--- src/rtl/apb_master_if.sv ---
// rtl/apb_master_if.sv - command, response and APB signal bundle for apb_master
interface apb_master_if;
  logic        cmd_valid;
  logic        cmd_ready;
  logic        cmd_write;
  logic [31:0] cmd_addr;
  logic [31:0] cmd_wdata;
  logic        rsp_valid;
  logic        rsp_ready;
  logic [31:0] rsp_rdata;
  logic        rsp_err;
  logic        rsp_timeout;
  logic [31:0] paddr;
  logic [31:0] pwdata;
  logic        psel;
  logic        penable;
  logic        pwrite;
  logic        pready;
  logic        pslverr;
  logic [31:0] prdata;

  modport master (
    input  cmd_valid, cmd_write, cmd_addr, cmd_wdata, rsp_ready,
           pready, pslverr, prdata,
    output cmd_ready, rsp_valid, rsp_rdata, rsp_err, rsp_timeout,
           paddr, pwdata, psel, penable, pwrite
  );

  modport slave (
    output cmd_valid, cmd_write, cmd_addr, cmd_wdata, rsp_ready,
           pready, pslverr, prdata,
    input  cmd_ready, rsp_valid, rsp_rdata, rsp_err, rsp_timeout,
           paddr, pwdata, psel, penable, pwrite
  );
endinterface

--- src/rtl/apb_master.sv ---
// rtl/apb_master.sv - single-outstanding APB requester with wait-state timeout
module apb_master #(
  parameter int unsigned TIMEOUT = 16
) (
  input  logic         pclk,
  input  logic         presetn,
  apb_master_if.master bus
);

  typedef enum logic [1:0] {S_IDLE, S_SETUP, S_ACCESS, S_RESP} state_t;

  // Abort fires at the edge that would bring the wait count up to TIMEOUT.
  localparam logic [7:0] LP_LAST_WAIT = 8'(TIMEOUT - 1);

  state_t      r_state, w_state_nxt;
  logic        r_cmd_ready, w_cmd_ready_nxt;
  logic        r_psel, w_psel_nxt;
  logic        r_penable, w_penable_nxt;
  logic        r_pwrite, w_pwrite_nxt;
  logic [31:0] r_paddr, w_paddr_nxt;
  logic [31:0] r_pwdata, w_pwdata_nxt;
  logic        r_rsp_valid, w_rsp_valid_nxt;
  logic [31:0] r_rsp_rdata, w_rsp_rdata_nxt;
  logic        r_rsp_err, w_rsp_err_nxt;
  logic        r_rsp_timeout, w_rsp_timeout_nxt;
  logic [7:0]  r_cnt, w_cnt_nxt;

  always_ff @(posedge pclk or negedge presetn) begin
    if (!presetn) begin
      r_state       <= S_IDLE;
      r_cmd_ready   <= 1'b0;
      r_psel        <= 1'b0;
      r_penable     <= 1'b0;
      r_pwrite      <= 1'b0;
      r_paddr       <= '0;
      r_pwdata      <= '0;
      r_rsp_valid   <= 1'b0;
      r_rsp_rdata   <= '0;
      r_rsp_err     <= 1'b0;
      r_rsp_timeout <= 1'b0;
      r_cnt         <= '0;
    end else begin
      r_state       <= w_state_nxt;
      r_cmd_ready   <= w_cmd_ready_nxt;
      r_psel        <= w_psel_nxt;
      r_penable     <= w_penable_nxt;
      r_pwrite      <= w_pwrite_nxt;
      r_paddr       <= w_paddr_nxt;
      r_pwdata      <= w_pwdata_nxt;
      r_rsp_valid   <= w_rsp_valid_nxt;
      r_rsp_rdata   <= w_rsp_rdata_nxt;
      r_rsp_err     <= w_rsp_err_nxt;
      r_rsp_timeout <= w_rsp_timeout_nxt;
      r_cnt         <= w_cnt_nxt;
    end
  end

  always_comb begin
    w_state_nxt       = r_state;
    w_cmd_ready_nxt   = r_cmd_ready;
    w_psel_nxt        = r_psel;
    w_penable_nxt     = r_penable;
    w_pwrite_nxt      = r_pwrite;
    w_paddr_nxt       = r_paddr;
    w_pwdata_nxt      = r_pwdata;
    w_rsp_valid_nxt   = r_rsp_valid;
    w_rsp_rdata_nxt   = r_rsp_rdata;
    w_rsp_err_nxt     = r_rsp_err;
    w_rsp_timeout_nxt = r_rsp_timeout;
    w_cnt_nxt         = r_cnt;

    case (r_state)
      S_IDLE: begin
        w_cmd_ready_nxt = 1'b1;
        if (r_cmd_ready && bus.cmd_valid) begin
          w_cmd_ready_nxt = 1'b0;
          w_paddr_nxt     = bus.cmd_addr;
          w_pwdata_nxt    = bus.cmd_wdata;
          w_pwrite_nxt    = bus.cmd_write;
          w_psel_nxt      = 1'b1;
          w_state_nxt     = S_SETUP;
        end
      end
      S_SETUP: begin
        w_penable_nxt = 1'b1;
        w_cnt_nxt     = '0;
        w_state_nxt   = S_ACCESS;
      end
      S_ACCESS: begin
        // pready is checked first so a late ready still completes normally.
        if (bus.pready) begin
          w_psel_nxt        = 1'b0;
          w_penable_nxt     = 1'b0;
          w_rsp_rdata_nxt   = r_pwrite ? 32'h0 : bus.prdata;
          w_rsp_err_nxt     = bus.pslverr;
          w_rsp_timeout_nxt = 1'b0;
          w_rsp_valid_nxt   = 1'b1;
          w_state_nxt       = S_RESP;
        end else begin
          w_cnt_nxt = r_cnt + 8'd1;
          if (r_cnt == LP_LAST_WAIT) begin
            w_psel_nxt        = 1'b0;
            w_penable_nxt     = 1'b0;
            w_rsp_rdata_nxt   = 32'h0;
            w_rsp_err_nxt     = 1'b1;
            w_rsp_timeout_nxt = 1'b1;
            w_rsp_valid_nxt   = 1'b1;
            w_state_nxt       = S_RESP;
          end
        end
      end
      S_RESP: begin
        if (bus.rsp_ready) begin
          w_rsp_valid_nxt = 1'b0;
          w_cmd_ready_nxt = 1'b1;
          w_state_nxt     = S_IDLE;
        end
      end
      default: w_state_nxt = S_IDLE;
    endcase
  end

  assign bus.cmd_ready   = r_cmd_ready;
  assign bus.psel        = r_psel;
  assign bus.penable     = r_penable;
  assign bus.pwrite      = r_pwrite;
  assign bus.paddr       = r_paddr;
  assign bus.pwdata      = r_pwdata;
  assign bus.rsp_valid   = r_rsp_valid;
  assign bus.rsp_rdata   = r_rsp_rdata;
  assign bus.rsp_err     = r_rsp_err;
  assign bus.rsp_timeout = r_rsp_timeout;

endmodule

--- src/flat_wrapper.sv ---
// flat-port wrapper written by rule: the top's interface ports become plain ports
module apb_master_flat 
#(
  parameter int unsigned TIMEOUT = 16
)
  (pclk, presetn, bus_cmd_valid, bus_cmd_write, bus_cmd_addr, bus_cmd_wdata, bus_rsp_ready, bus_pready, bus_pslverr, bus_prdata, bus_cmd_ready, bus_rsp_valid, bus_rsp_rdata, bus_rsp_err, bus_rsp_timeout, bus_paddr, bus_pwdata, bus_psel, bus_penable, bus_pwrite);
  apb_master_if bus_i ();
  input  logic pclk;
  input  logic presetn;
  input wire logic [$bits(bus_i.cmd_valid)-1:0] bus_cmd_valid;
  input wire logic [$bits(bus_i.cmd_write)-1:0] bus_cmd_write;
  input wire logic [$bits(bus_i.cmd_addr)-1:0] bus_cmd_addr;
  input wire logic [$bits(bus_i.cmd_wdata)-1:0] bus_cmd_wdata;
  input wire logic [$bits(bus_i.rsp_ready)-1:0] bus_rsp_ready;
  input wire logic [$bits(bus_i.pready)-1:0] bus_pready;
  input wire logic [$bits(bus_i.pslverr)-1:0] bus_pslverr;
  input wire logic [$bits(bus_i.prdata)-1:0] bus_prdata;
  output wire logic [$bits(bus_i.cmd_ready)-1:0] bus_cmd_ready;
  output wire logic [$bits(bus_i.rsp_valid)-1:0] bus_rsp_valid;
  output wire logic [$bits(bus_i.rsp_rdata)-1:0] bus_rsp_rdata;
  output wire logic [$bits(bus_i.rsp_err)-1:0] bus_rsp_err;
  output wire logic [$bits(bus_i.rsp_timeout)-1:0] bus_rsp_timeout;
  output wire logic [$bits(bus_i.paddr)-1:0] bus_paddr;
  output wire logic [$bits(bus_i.pwdata)-1:0] bus_pwdata;
  output wire logic [$bits(bus_i.psel)-1:0] bus_psel;
  output wire logic [$bits(bus_i.penable)-1:0] bus_penable;
  output wire logic [$bits(bus_i.pwrite)-1:0] bus_pwrite;
  assign bus_i.cmd_valid = bus_cmd_valid;
  assign bus_i.cmd_write = bus_cmd_write;
  assign bus_i.cmd_addr = bus_cmd_addr;
  assign bus_i.cmd_wdata = bus_cmd_wdata;
  assign bus_i.rsp_ready = bus_rsp_ready;
  assign bus_i.pready = bus_pready;
  assign bus_i.pslverr = bus_pslverr;
  assign bus_i.prdata = bus_prdata;
  assign bus_cmd_ready = bus_i.cmd_ready;
  assign bus_rsp_valid = bus_i.rsp_valid;
  assign bus_rsp_rdata = bus_i.rsp_rdata;
  assign bus_rsp_err = bus_i.rsp_err;
  assign bus_rsp_timeout = bus_i.rsp_timeout;
  assign bus_paddr = bus_i.paddr;
  assign bus_pwdata = bus_i.pwdata;
  assign bus_psel = bus_i.psel;
  assign bus_penable = bus_i.penable;
  assign bus_pwrite = bus_i.pwrite;
  apb_master #(.TIMEOUT(TIMEOUT)) u_core (.pclk(pclk), .presetn(presetn), .bus(bus_i));
endmodule
--- config.mk ---
export PLATFORM = asap7
export DESIGN_NAME = apb_master_flat
export DESIGN_NICKNAME = d
export VERILOG_FILES = /design/src/rtl/apb_master_if.sv /design/src/rtl/apb_master.sv /design/src/flat_wrapper.sv
export SDC_FILE = /design/constraint.sdc
export NUM_CORES = 1
export LEC_CHECK = 0
export CORE_UTILIZATION = 55
export CORNER = BC
export DETAILED_ROUTE_END_ITERATION = 8
export DONT_BUFFER_PORTS = 1
export HOLD_SLACK_MARGIN = 12.0
export PLACE_DENSITY_LB_ADDON = 0.25
export SYNTH_ARGS = -nofsm -noshare
export SYNTH_HDL_FRONTEND = slang
export SYNTH_SLANG_ARGS = --single-unit
--- constraint.sdc ---
# times in ps, capacitances in fF
create_clock -name pclk -period 370 [get_ports pclk]
set_input_delay 74 -clock pclk [delete_from_list [all_inputs] [get_ports pclk]]
set_output_delay 74 -clock pclk [all_outputs]
set_load 1 [all_outputs]
Word level (Yosys, flattened, before mapping)
Cells that the tools add are included.
- add/subtract/negate cells: 1
- equal/unequal tests: 8
- mux-type cells: 24
- reductions and logical operators: 15
- operators by type and width (operator ; number):
    2-to-1 mux 32 bit ; 3
    one-hot mux 8 bit (2 select lines) ; 1
    2-to-1 mux 1 bit ; 10
    AND reduction 2 bit ; 5
    nonzero test 2 bit ; 5
    AND reduction 3 bit ; 3
    adder 8 x 1 -> 8 bit, second input constant ; 1
    equality test 8 x 4 -> 1 bit, second input constant ; 1
    2-to-1 mux 2 bit ; 4
    2-to-1 mux 8 bit ; 1
    one-hot mux 1 bit (2 select lines) ; 4
    one-hot mux 2 bit (4 select lines) ; 1
    equality test 2 bit, second input constant ; 2
    inequality test 2 bit, second input constant ; 2
    inequality test 3 x 2 -> 1 bit, second input constant ; 1
    equality test 2 x 1 -> 1 bit, second input constant ; 1
    zero test 2 bit ; 1
    inequality test 2 x 1 -> 1 bit, second input constant ; 1
    logical AND 1 bit ; 1
- flip-flop bits (word level): 113
- output and inout bits: 103

Depth between registers and ports, before layout
Gate-level depths: netlist of the first run.
- depth in word-level cells: 4
- depth in mapped cells: 7
- gate-level depth less buffers: 4

Least setup slack after synthesis of the first run
Ideal clock, no wire load.
- path type: input to register
- start point: input port bus_cmd_valid
- end point: register u_core.r_psel, in the netlist u_core.bus.psel
- setup time: 14.6 ps
- arrival: 172.5 ps
- data required time: 355.4 ps
- path slack: 182.8 ps
- cell stages on the path: 5
- buffers on the path: 3
- cells stage by stage: AND4x1 BUFx2 BUFx4f BUFx2 OA22x2
- longest elaborated chain between the ends: 3
- RTL lines (what ; line ; RTL):
    start, declared ; flat_wrapper.sv:10 ; input wire logic [$bits(bus_i.cmd_valid)-1:0] bus_cmd_valid;
    logical AND 1 bit ; apb_master.sv:75 ; if (r_cmd_ready && bus.cmd_valid) begin
    inequality test 2 x 1 -> 1 bit (no line) ; n/a ;
    AND reduction 3 bit (no line) ; n/a ;
    end signal, assigned ; apb_master.sv:45 ; r_psel <= w_psel_nxt;
    end, declared ; apb_master.sv:17 ; logic r_psel, w_psel_nxt;
Every way passes these cells.
A chain may end at the register's enable or synchronous reset.

Final worst setup path of the first run
- start point: register u_core.r_state[1]
- end point: register u_core.r_rsp_rdata[17], in the netlist u_core.bus.rsp_rdata[17]
- longest elaborated chain between the ends: 2
- RTL lines (what ; line ; RTL):
    start, declared ; apb_master.sv:15 ; state_t r_state, w_state_nxt;
    start signal, assigned ; apb_master.sv:43 ; r_state <= w_state_nxt;
    equality test 2 bit ; apb_master.sv:72 ; case (r_state)
    AND reduction 2 bit (no line) ; n/a ;
    end signal, assigned ; apb_master.sv:51 ; r_rsp_rdata <= w_rsp_rdata_nxt;
    end, declared ; apb_master.sv:23 ; logic [31:0] r_rsp_rdata, w_rsp_rdata_nxt;
Every way passes these cells.

==> run summary, run 1 <==
### Floorplanning
- 56.8% — initial standard-cell utilization of the core
- 42 — row count
- 186 um^2 — Die Area
- 131 um^2 — core region area
- 206 — io pins
- 13.6 um — overall die width
- 13.6 um — chip height

### Clock tree
- BUFx4 — library cell used as clock root buffer
- built — CTS tree
- 17 — number of clock buffers inserted by TritonCTS
- 113 — number of clock sinks
- 10 ps — clock edge transition at the registers on the reported setup and hold paths
- 4 — H-tree lvl count
- 2 — Longest Clk Path Bufs
- 59 ps — latest clock arrival within the worst-skew pair

### Setup path
- 112 ps — setup slack of the worst register-to-register path
- simple AND/OR/NAND/NOR gates — Largest delay share family, worst path
- u_core.r_state[1] — launching point of the worst reg2reg path
- 32 — critical path fanouts, max
- 1 — Worst Path Buf+Inv
- AND3x1 — Max stage delay cell, worst path
- 74 ps — slowest cell delay on critical path
- 302 ps — WP data arrival
- u_core.bus.rsp_rdata[17] — Worst R2R End
- flop — Critical Path End Type
- flop to flop — classification of the worst setup path
- INVx1 > AND2x2 > AND3x1 > AO221x1 — critical path, cell by cell
- flop — type of element launching the critical path
- 4 — Worst Reg2Reg Path Length in Cells
- 414 ps — CP Data Required Time

### Detailed routing
- 4977 — overall via count from detail_route
- 6.75 — vias per inst
- 0 — post-detailed-route count of antenna-violating nets
- 0 — DRC violation count after routing
- 268 — drt first-iter violations
- 1.49 mm — total length of routed wires
- 2.02 um — post-detailed-route wirelength per cell
- 4 — first-pass iteration count of the detailed router

### Timing
- 0 ps — Total Neg Setup Slack
- 69.7% — final worst path period share
- 0 — final count of hold timing violations
- no — RSZ-0062 raised after global routing
- 40.1% — relative max-transition margin
- 192 ps — actual slew at the worst max-slew pin
- 258 ps — Final Critical Period
- 13.5 ps — Hold Worst Slack
- 3.88 GHz — highest clock rate
- 0 — number of pins with negative max-slew slack in the final report
- 0 — final setup violation count
- 2.85 ps — setup clock skew after layout

### Final layout
- 17.2% — Area Growth Syn to Fin
- 0 — Inserted Diodes
- 749 — Nets
- 667 — fill cell total of the finished layout
- 17.6% — fraction of final layout cells sized beyond drive strength 1

### Synthesis
- 29 — Yosys cell types
- DFFASRHQNx1 (58%), AO21x1 (8.2%), NOR2x1 (8.0%), INVx1 (6.8%), AO221x1 (6.3%) — leading post-synthesis cells by cell area
- 57.5% — top-area cell type share of the netlist area
- 57.5% — fraction of the yosys area taken by sequential cells
- DFFASRHQNx1 — library cell occupying the most area in the post-synthesis netlist
- 503 — number of standard cells after synthesis
- 1 — yosys synthesis warning count
- 0.148 um^2 — average footprint of a synthesized cell
- 74.4 um^2 — Netlist Area Pre-Place
- 113 — Yosys reg bits
- DFFASRHQNx1 — most used flip-flop cell after synthesis
- 100% — share of synthesized flip-flops with an asynchronous set or reset

### Min path
- primary input to asynchronous set/reset pin — path class of the lowest-slack min-delay path

### Flow run
- 0 — number of max-cap violations

### Global routing
- 9.81% — GR Util All Layers
- 2.26 mm — first-pass GRT wire length
- 0 — total grt overflow
- 4511 — number of global-route vias before repair
- 114 — pin count of the biggest net entering global routing

### Pwr
- 25100 nW/um^2 — Pwr Density
- 2.19 mW — total chip power
- 36.6 nW — Static Leakage
- 8370 uV — maximum VDD drop

### Run status
- finished clean — status

### Placement
- 1.09 mm — post-detailed-placement half-perimeter wirelength
- 0 — # port buffers
- 0.569 — last weighted congestion value of the routability-driven placer

-- stage by stage --
stage	instances	util (%)	worst slack, ps	cell area (um^2)
after floorplan	615	-	183	79.3
after global placement	678	61.2	127	80.2
after detailed placement	678	61.2	123	80.2
after CTS	705	64.8	119	84.9
after global routing	737	66.6	105	87.2
final	737	66.6	112	87.2
-- placed cells by master, fill, tap and decap left out, types with 2 or more instances in the layout --
cell type / synthesis / layout
BUFx8: 0 / 3
OA21x2: 4 / 4
AO221x1: 32 / 32
AND3x1: 7 / 7
OA22x2: 2 / 2
INVx1: 116 / 116
AO21x1: 70 / 70
BUFx3: 3 / 2
AO21x2: 2 / 2
OR2x2: 2 / 2
OR3x1: 2 / 2
TIEHIx1: 1 / 113
OR4x1: 2 / 2
DFFASRHQNx1: 113 / 113
BUFx10: 0 / 16
AND2x2: 34 / 34
BUFx2: 17 / 37
NAND2x1: 9 / 9
NOR2x1: 68 / 68
BUFx12: 0 / 2
OA211x2: 4 / 4
OAI21x1: 2 / 2
BUFx6f: 1 / 2
-- synthesized netlist by cell type (2+ instances only) --
cell type,number
INVx1,116
DFFASRHQNx1,113
AO21x1,70
NOR2x1,68
AND2x2,34
AO221x1,32
BUFx2,17
NAND2x1,9
AND3x1,7
BUFx4f,4
OA211x2,4
OA21x2,4
BUFx3,3
AO21x2,2
OA22x2,2
OAI21x1,2
OR2x2,2
OR3x1,2
OR4x1,2
-- flip-flops by register name (all words and copies together), names as in the netlist, 2 cells and up --
name and count:
u_core.bus.paddr 32, u_core.bus.pwdata 32, u_core.bus.rsp_rdata 32, u_core.r_cnt 8
u_core.r_state 2
-- metal layers --
layer	wire (um)	share of wire, %	GRT usage [%]
M4	252	17	5.58
M3	671	45	17.6
M2	456	31	20.1
M7	0	0	0
M6	0	0	0
M5	112	7.5	5.92
-- logic make-up after synthesis --
group           share of synthesized area [%]
compound gates                           17.3
flops                                    57.5
buf+inv                                  9.66
simple gates                             15.5
other cells                            0.0588
-- layout make-up --
class / instances / area (um^2) / share of cell area [%]
Tap cell: 84 / 2.45 / 2.81
Sequential cell: 113 / 42.8 / 49.1
Timing Repair Buffer: 37 / 2.97 / 3.41
Clock buffer: 26 / 4.55 / 5.22
Inverter: 116 / 5.07 / 5.82
Tie cell: 113 / 4.94 / 5.67
Multi-Input combinational cell: 248 / 24.4 / 28.0
-- where the power goes --
| group | total (mW) | switching, mW | internal (mW) | leakage, nW |
|---|---|---|---|---|
| clock network | 0.501 | 0.169 | 0.332 | 4.19 |
| logic | 0.752 | 0.400 | 0.352 | 19.3 |
| registers | 0.935 | 0.145 | 0.789 | 13.1 |
| total | 2.19 | 0.714 | 1.47 | 36.6 |
-- worst max-delay path by stage --
stage | to | depth (start not counted) | from | slack (ps)
3_3_place_gp | u_core.bus.rsp_rdata[28] | 4 | u_core.r_state[1] | 127
5_1_grt | u_core.bus.rsp_rdata[17] | 4 | u_core.r_state[1] | 105
2_1_floorplan | u_core.bus.psel | 5 | bus_cmd_valid | 183
3_5_place_dp | u_core.bus.rsp_rdata[17] | 4 | u_core.r_state[1] | 123
4_1_cts | u_core.bus.rsp_rdata[18] | 4 | u_core.r_state[1] | 119
6_report | u_core.bus.rsp_rdata[17] | 4 | u_core.r_state[1] | 112
-- repair_timing --
| action | in CTS | in global routing |
|---|---|---|
| hold buffers | 1 | 32 |
| setup buffers | 0 | 0 |
| hold endpoints to repair | 113 | 32 |
No activity file was read; power rests on OpenSTA's default activity.
==> inputs of run 2 (changes only) <==
- clock period: 370 -> 270 ps (I/O delays scaled with it)
==> run 2 against run 1 <==
Compared with the run above: count of clock-buffer cells in the layout grew 5; critical path depth increased by 1; clock power increased by 71%; utilization is 11 points higher; global-route usage grew 1.3 points; die area unchanged; final cell count grew 24%; non-clock buffer count rose by 170; sequential share of layout area decreased by 6.8 points; highest routed layer unchanged.
==> run summary, run 2 (same netlist as run 1, synthesis figures left out) <==
### Run status
- finished clean — status, unchanged

### Timing
- 0 — final setup violation count, unchanged
- 226 ps — Final Critical Period, was 258 ps
- no — RSZ-0062 raised after global routing, unchanged
- 0 ps — Total Neg Setup Slack, unchanged
- 83.7% — final worst path period share, was 69.7%
- 44.1 ps — final worst slack, was 112 ps
- 3.22 ps — setup clock skew after layout, was 2.85 ps
- 195 ps — actual slew at the worst max-slew pin, was 192 ps
- 0 — final count of hold timing violations, unchanged
- 0 — number of pins with negative max-slew slack in the final report, unchanged
- 9.96 ps — Hold Worst Slack, was 13.5 ps
- 4.43 GHz — highest clock rate, was 3.88 GHz
- 39.0% — relative max-transition margin, was 40.1%

### Clock tree
- built — CTS tree, unchanged
- 144 — cts-stage hold buffer count, was 1
- BUFx4 — library cell used as clock root buffer, unchanged
- 60 ps — latest clock arrival within the worst-skew pair, was 59 ps
- 2 — Longest Clk Path Bufs, unchanged
- 4 — H-tree lvl count, unchanged
- 113 — number of clock sinks, unchanged
- 10 ps — clock edge transition at the registers on the reported setup and hold paths, about the same
- 0 — # Post-CTS Setup Buffers, unchanged
- 17 — number of clock buffers inserted by TritonCTS, unchanged

### Final layout
- 36.0% — Area Growth Syn to Fin, was 17.2%
- 42.8 um^2 — flip-flop and latch area, unchanged
- BUFx2 (198), INVx1 (116), DFFASRHQNx1 (113), TIEHIx1 (113), AO21x1 (70) — most frequent cells in the layout, was INVx1 (116), DFFASRHQNx1 (113), TIEHIx1 (113)
- 77.2% — core occupancy in the finished layout, was 66.6%
- 919 — Nets, was 749
- BUFx2 — most frequent standard cell in the layout excluding fill and tap cells, was INVx1
- 0 — Inserted Diodes, unchanged
- 538 — fill cell total of the finished layout, was 667
- 24.4 um^2 — area of combinational cells with multiple inputs, unchanged
- 35.0% — fraction of final layout cells sized beyond drive strength 1, was 17.6%

### Floorplanning
- 42 — row count, unchanged
- 56.8% — initial standard-cell utilization of the core, unchanged
- 131 um^2 — core region area, unchanged
- 186 um^2 — Die Area, unchanged
- 13.6 um — chip height, unchanged
- 206 — io pins, unchanged
- 13.6 um — overall die width, unchanged

### Global routing
- 2.56 mm — first-pass GRT wire length, was 2.26 mm
- 5347 — number of global-route vias before repair, was 4511
- 0 — total grt overflow, unchanged
- 114 — pin count of the biggest net entering global routing, unchanged
- 11.1% — GR Util All Layers, was 9.81%

### Pwr
- 45.7 nW — Static Leakage, was 36.6 nW
- 13700 uV — maximum VDD drop, was 8370 uV
- 3.59 mW — total chip power, was 2.19 mW
- 35500 nW/um^2 — Pwr Density, was 25100 nW/um^2

### Min path
- primary input to asynchronous set/reset pin — path class of the lowest-slack min-delay path, unchanged

### Setup path
- u_core.r_cnt[2] — start point of the critical path, was u_core.r_state[1]
- DFFASRHQNx1 — Max stage delay cell, worst path, was AND3x1
- 35 — critical path fanouts, max, was 32
- simple AND/OR/NAND/NOR gates — Largest delay share family, worst path, unchanged
- 1 — Worst Path Buf+Inv, unchanged
- 52 ps — slowest cell delay on critical path, was 74 ps
- flop — type of element launching the critical path, unchanged
- flop — Critical Path End Type, unchanged
- 281 ps — WP data arrival, was 302 ps
- flop to flop — classification of the worst setup path, unchanged
- u_core.r_cnt[2] — launching point of the worst reg2reg path, was u_core.r_state[1]
- OR4x1 > OA31x2 > AND2x2 > AO221x1 > BUFx2 — critical path, cell by cell, was INVx1 > AND2x2 > AND3x1 > AO221x1
- 325 ps — CP Data Required Time, was 414 ps

### Placement
- 0 — # port buffers, unchanged
- 0.572 — last weighted congestion value of the routability-driven placer, was 0.569
- 67.9 ps — worst slack at placement, was 123 ps
- 1.11 mm — post-detailed-placement half-perimeter wirelength, was 1.09 mm

### Detailed routing
- 5891 — overall via count from detail_route, was 4977
- 270 um — M4 wire length, was 252 um
- 219 — drt first-iter violations, was 268
- 1.77 mm — total length of routed wires, was 1.49 mm
- 1.94 um — post-detailed-route wirelength per cell, was 2.02 um
- 0 — post-detailed-route count of antenna-violating nets, unchanged
- 6.46 — vias per inst, was 6.75
- 0 — DRC violation count after routing, unchanged
- 4 — first-pass iteration count of the detailed router, unchanged
- 860 um — routed wire length on M3, was 671 um
- 516 um — routed length on M2, was 456 um

### Flow run
- 0 — number of max-cap violations, unchanged

-- run 2: cell types whose count changed in the layout (fill, tap and decap cells not counted) --
cell / delta
BUFx8: +9
BUFx3: +2
BUFx2: +161
BUFx12: +1
BUFx6f: +2
-- run 2: final timing paths --
path | endpoint | depth (start not counted) | slack (ps)
max | u_core.bus.rsp_rdata[14] | 5 | 44
min | u_core.bus.pwdata[15] | 2 | 10
max reg2reg | u_core.bus.rsp_rdata[14] | 5 | 44
min reg2reg | u_core.bus.penable | 1 | 39
max in group asynchronous | u_core.bus.rsp_rdata[18] | 2 | 197
min in group pclk | u_core.bus.pwdata[29] | 4 | 16
-- run 2: stage by stage --
stage                     area, um^2  instances
final                            101        912
after global routing             101        912
after CTS                       97.2        857
after detailed placement        80.6        682
after global placement          80.6        682
after floorplan                 79.3        615
-- run 2: report_power, final --
part	total, mW	switching [mW]	leakage, nW	internal (mW)
registers	1.28	0.197	13.1	1.08
clock network	0.855	0.251	5.57	0.604
logic	1.46	0.677	27.0	0.783
total	3.59	1.12	45.7	2.47
-- run 2: layer usage --
metal,part of all wire (%),vias up,global-route usage [%]
M7,0,-,0
M6,0,0,0
M5,7.1,0,5.35
M4,15,141,5.58
M3,49,602,22.6
M2,29,3043,21.5
M1,-,2105,-
-- run 2: layout make-up --
cell class	count	area share, %
repair buffers	207	15.4
inverters	116	5.01
multi-input cells	248	24.1
clock buffers	31	5.92
tie cells	113	4.88
well taps	84	2.42
flip-flops and latches	113	42.3
-- run 2: worst register-to-register path: stages, from the launching register on --
cell	delay, ps
DFFASRHQNx1	52
OR4x1	41
OA31x2	49
AND2x2	42
AO221x1	22
BUFx2	14
==> inputs of run 3 (changes only) <==
- ABC_AREA: unset -> 1
- clock period: 270 -> 200 ps (I/O delays scaled with it)
==> run 3 against run 2 <==
Compared with the run above: the flow now finishes with violations (max-slew violations); sequential power rose by 27%; die area is 9.9% higher; combinational power increased by 42%; clock power grew 30%; non-clock buffer count rose by 119; total power grew 34%; via count grew 16%; clock skew grew 1.7 ps; sequential cell count stayed put; sequential share of layout area down 6.1 points.
==> run summary, run 3 <==
### Global routing
- 6016 — number of global-route vias before repair, was 5347
- 0 — total grt overflow, unchanged
- 11.0% — GR Util All Layers, was 11.1%
- 2.94 mm — first-pass GRT wire length, was 2.56 mm
- 106 — pin count of the biggest net entering global routing, was 114

### Pwr
- 61.1 nW — Static Leakage, was 45.7 nW
- 11800 uV — maximum VDD drop, was 13700 uV
- 40600 nW/um^2 — Pwr Density, was 35500 nW/um^2

### Run status
- complete, but fails checks — status, was finished clean
- max-slew violations — failing checks

### Synthesis
- DFFASRHQNx1 — library cell occupying the most area in the post-synthesis netlist, unchanged
- 1 — yosys synthesis warning count, unchanged
- 83.1 um^2 — Netlist Area Pre-Place, was 74.4 um^2
- 51.6% — top-area cell type share of the netlist area, was 57.5%
- 100% — share of synthesized flip-flops with an asynchronous set or reset, unchanged
- 589 — number of standard cells after synthesis, was 503
- DFFASRHQNx1 — most used flip-flop cell after synthesis, unchanged
- INVx1 — library cell with the highest instance count after synthesis, unchanged
- 27 — Yosys cell types, was 29
- INVx1 (148), DFFASRHQNx1 (113), NAND2x1 (87), OA21x2 (67), OAI21x1 (38) — leading post-synthesis cells by instance count, was INVx1 (116), DFFASRHQNx1 (113), AO21x1 (70), NOR2x1 (68), AND2x2 (34)
- DFFASRHQNx1 (52%), NAND2x1 (9.2%), OA21x2 (8.2%), INVx1 (7.8%), OAI21x1 (5.3%) — leading post-synthesis cells by cell area, was DFFASRHQNx1 (58%), AO21x1 (8.2%), NOR2x1 (8.0%), INVx1 (6.8%), AO221x1 (6.3%)
- 0.141 um^2 — average footprint of a synthesized cell, was 0.148 um^2
- 51.6% — fraction of the yosys area taken by sequential cells, was 57.5%
- 113 — Yosys reg bits, unchanged

### Final layout
- 598 — fill cell total of the finished layout, was 538
- 118 um^2 — final cell area excluding filler cells, was 101 um^2
- 0 — Inserted Diodes, unchanged
- 45.3% — fraction of final layout cells sized beyond drive strength 1, was 35.0%
- 1117 — Nets, was 919
- BUFx2 (300), INVx1 (148), DFFASRHQNx1 (113), TIEHIx1 (113), NAND2x1 (86) — most frequent cells in the layout, was BUFx2 (198), INVx1 (116), DFFASRHQNx1 (113), TIEHIx1 (113), AO21x1 (70)
- BUFx2 — most frequent standard cell in the layout excluding fill and tap cells, unchanged
- 42.5% — Area Growth Syn to Fin, was 36.0%

### Floorplanning
- 55.8% — initial standard-cell utilization of the core, was 56.8%
- 45 — row count, was 42
- 204 um^2 — Die Area, was 186 um^2
- 14.3 um — chip height, was 13.6 um
- 206 — io pins, unchanged
- 149 um^2 — core region area, was 131 um^2
- 14.3 um — overall die width, was 13.6 um

### Setup path
- flop — type of element launching the critical path, unchanged
- u_core.r_state[0] — start point of the critical path, was u_core.r_cnt[2]
- u_core.bus.rsp_rdata[8] — Worst R2R End, was u_core.bus.rsp_rdata[14]
- 9 — critical path fanouts, max, was 35
- flop — Critical Path End Type, unchanged
- 242 ps — WP data arrival, was 281 ps
- 3 ps — setup slack of the worst register-to-register path, was 44 ps
- 245 ps — CP Data Required Time, was 325 ps
- flop to flop — classification of the worst setup path, unchanged
- 8 — Worst Reg2Reg Path Length in Cells, was 5
- u_core.r_state[0] — launching point of the worst reg2reg path, was u_core.r_cnt[2]

### Timing
- 4.88 ps — setup clock skew after layout, was 3.22 ps
- 5.08 GHz — highest clock rate, was 4.43 GHz
- 0 — final setup violation count, unchanged
- 98.4% — final worst path period share, was 83.7%
- 197 ps — Final Critical Period, was 226 ps
- 8.73 ps — Hold Worst Slack, was 9.96 ps
- 0 — final count of hold timing violations, unchanged
- -0.0255% — relative max-transition margin, was 39.0%
- 2 — number of pins with negative max-slew slack in the final report, was 0
- 320 ps — actual slew at the worst max-slew pin, was 195 ps

### Placement
- 90.4 um^2 — standard cell area after detailed placement, was 80.6 um^2
- 1.20 mm — post-detailed-placement half-perimeter wirelength, was 1.11 mm
- 0 — # port buffers, unchanged
- 0.575 — last weighted congestion value of the routability-driven placer, was 0.572

### Detailed routing
- 1.91 um — post-detailed-route wirelength per cell, was 1.94 um
- 635 um — routed length on M2, was 516 um
- 6.13 — vias per inst, was 6.46
- 2.13 mm — total length of routed wires, was 1.77 mm
- 123 — drt first-iter violations, was 219
- 1.13 mm — routed wire length on M3, was 860 um
- 4 — first-pass iteration count of the detailed router, unchanged
- 238 um — M4 wire length, was 270 um
- 0 — post-detailed-route count of antenna-violating nets, unchanged
- 6845 — overall via count from detail_route, was 5891
- 0 — DRC violation count after routing, unchanged

### Clock tree
- 17 — number of clock buffers inserted by TritonCTS, unchanged
- 62 ps — latest clock arrival within the worst-skew pair, was 60 ps
- BUFx4 — library cell used as clock root buffer, unchanged
- built — CTS tree, unchanged
- 2 — Longest Clk Path Bufs, unchanged
- 4 — H-tree lvl count, unchanged
- 113 — number of clock sinks, unchanged
- 10 ps — clock edge transition at the registers on the reported setup and hold paths, about the same

### Flow run
- 0 — number of max-cap violations, unchanged

### Min path
- primary input to asynchronous set/reset pin — path class of the lowest-slack min-delay path, unchanged

-- run 3: cell count changes after synthesis, moves of 31 or more --
| cell | delta |
|---|---|
| OAI21x1 | +36 |
| INVx1 | +32 |
| OA21x2 | +63 |
| AO221x1 | -32 |
| NAND2x1 | +78 |
| NOR2x1 | -55 |
| AO21x1 | -67 |
| AND2x2 | -31 |
-- run 3: routing by layer --
| metal | track usage (%) | up-vias | share of wire, % |
|---|---|---|---|
| M3 | 21.3 | 536 | 53 |
| M4 | 5.58 | 131 | 11 |
| M6 | 0 | 0 | 0 |
| M7 | 0 | - | 0 |
| M5 | 5.04 | 0 | 5.8 |
| M1 | - | 2524 | - |
| M2 | 22.6 | 3654 | 30 |
-- run 3: kinds of logic (layout without fill, tap and decap cells) --
logic type	Yosys count	count (layout)	share of synthesized area [%]
AOI/OAI and AO/OA	121	121	16.0
DFF	113	113	51.6
buffers and inverters	182	507	11.3
xor gates and xnor gates	2	2	0.386
and+or+nand+nor	170	170	20.7
other	1	113	0.0526
-- run 3: layout make-up --
class	count	area (um^2)	share of cell area, %
well taps	90	2.62	2.22
inverters	150	6.63	5.60
repair buffers	326	24.8	20.9
clock inverters	5	0.423	0.357
multi-input cells	293	30.9	26.1
tie cells	113	4.94	4.17
flip-flops and latches	113	42.8	36.2
clock buffers	26	5.23	4.42
-- run 3: worst max path at each step --
stage	end	slack, ps	cells past startpoint
after floorplan	u_core.bus.rsp_rdata[24]	15	8
after global placement	u_core.bus.rsp_rdata[10]	15	5
after detailed placement	u_core.bus.rsp_rdata[12]	12	5
after CTS	u_core.bus.paddr[3]	4	6
after global routing	u_core.bus.rsp_rdata[8]	-0.08	8
final	u_core.bus.rsp_rdata[8]	3	8
-- run 3: power by group --
part | internal (mW) | switching [mW] | total [mW]
Combinational | 0.983 | 1.10 | 2.08
Sequential | 1.36 | 0.253 | 1.62
Clock | 0.742 | 0.368 | 1.11
Total | 3.09 | 1.72 | 4.81
-- run 3: through the flow --
step                total power, mW  instances  util (%)  setup TNS (ps)  setup WS, ps
floorplan                      3.05        701         -               0          14.6
global placement               3.20        781      60.7               0          15.0
detailed placement             3.23        781      60.7               0          12.3
CTS                            4.68        976      72.6               0          4.42
global route                   4.95       1116      79.5         -0.0829       -0.0829
finish                         4.81       1116      79.5               0          3.13
-- run 3: worst max-delay path, cell delays in order, from the launching register on --
cell and delay (ps):
DFFASRHQNx1 52, BUFx3 21, INVx5 5, NOR2x2 12
NAND2x2 9, AOI21x1 26, BUFx3 30, OAI21x1 13
NAND2x2 9
-- run 3: what timing repair did --
item                       in CTS  in global routing
hold buffers                  164                137
setup endpoints to repair       0                 27
setup buffers                   0                  3
hold endpoints to repair      223                101
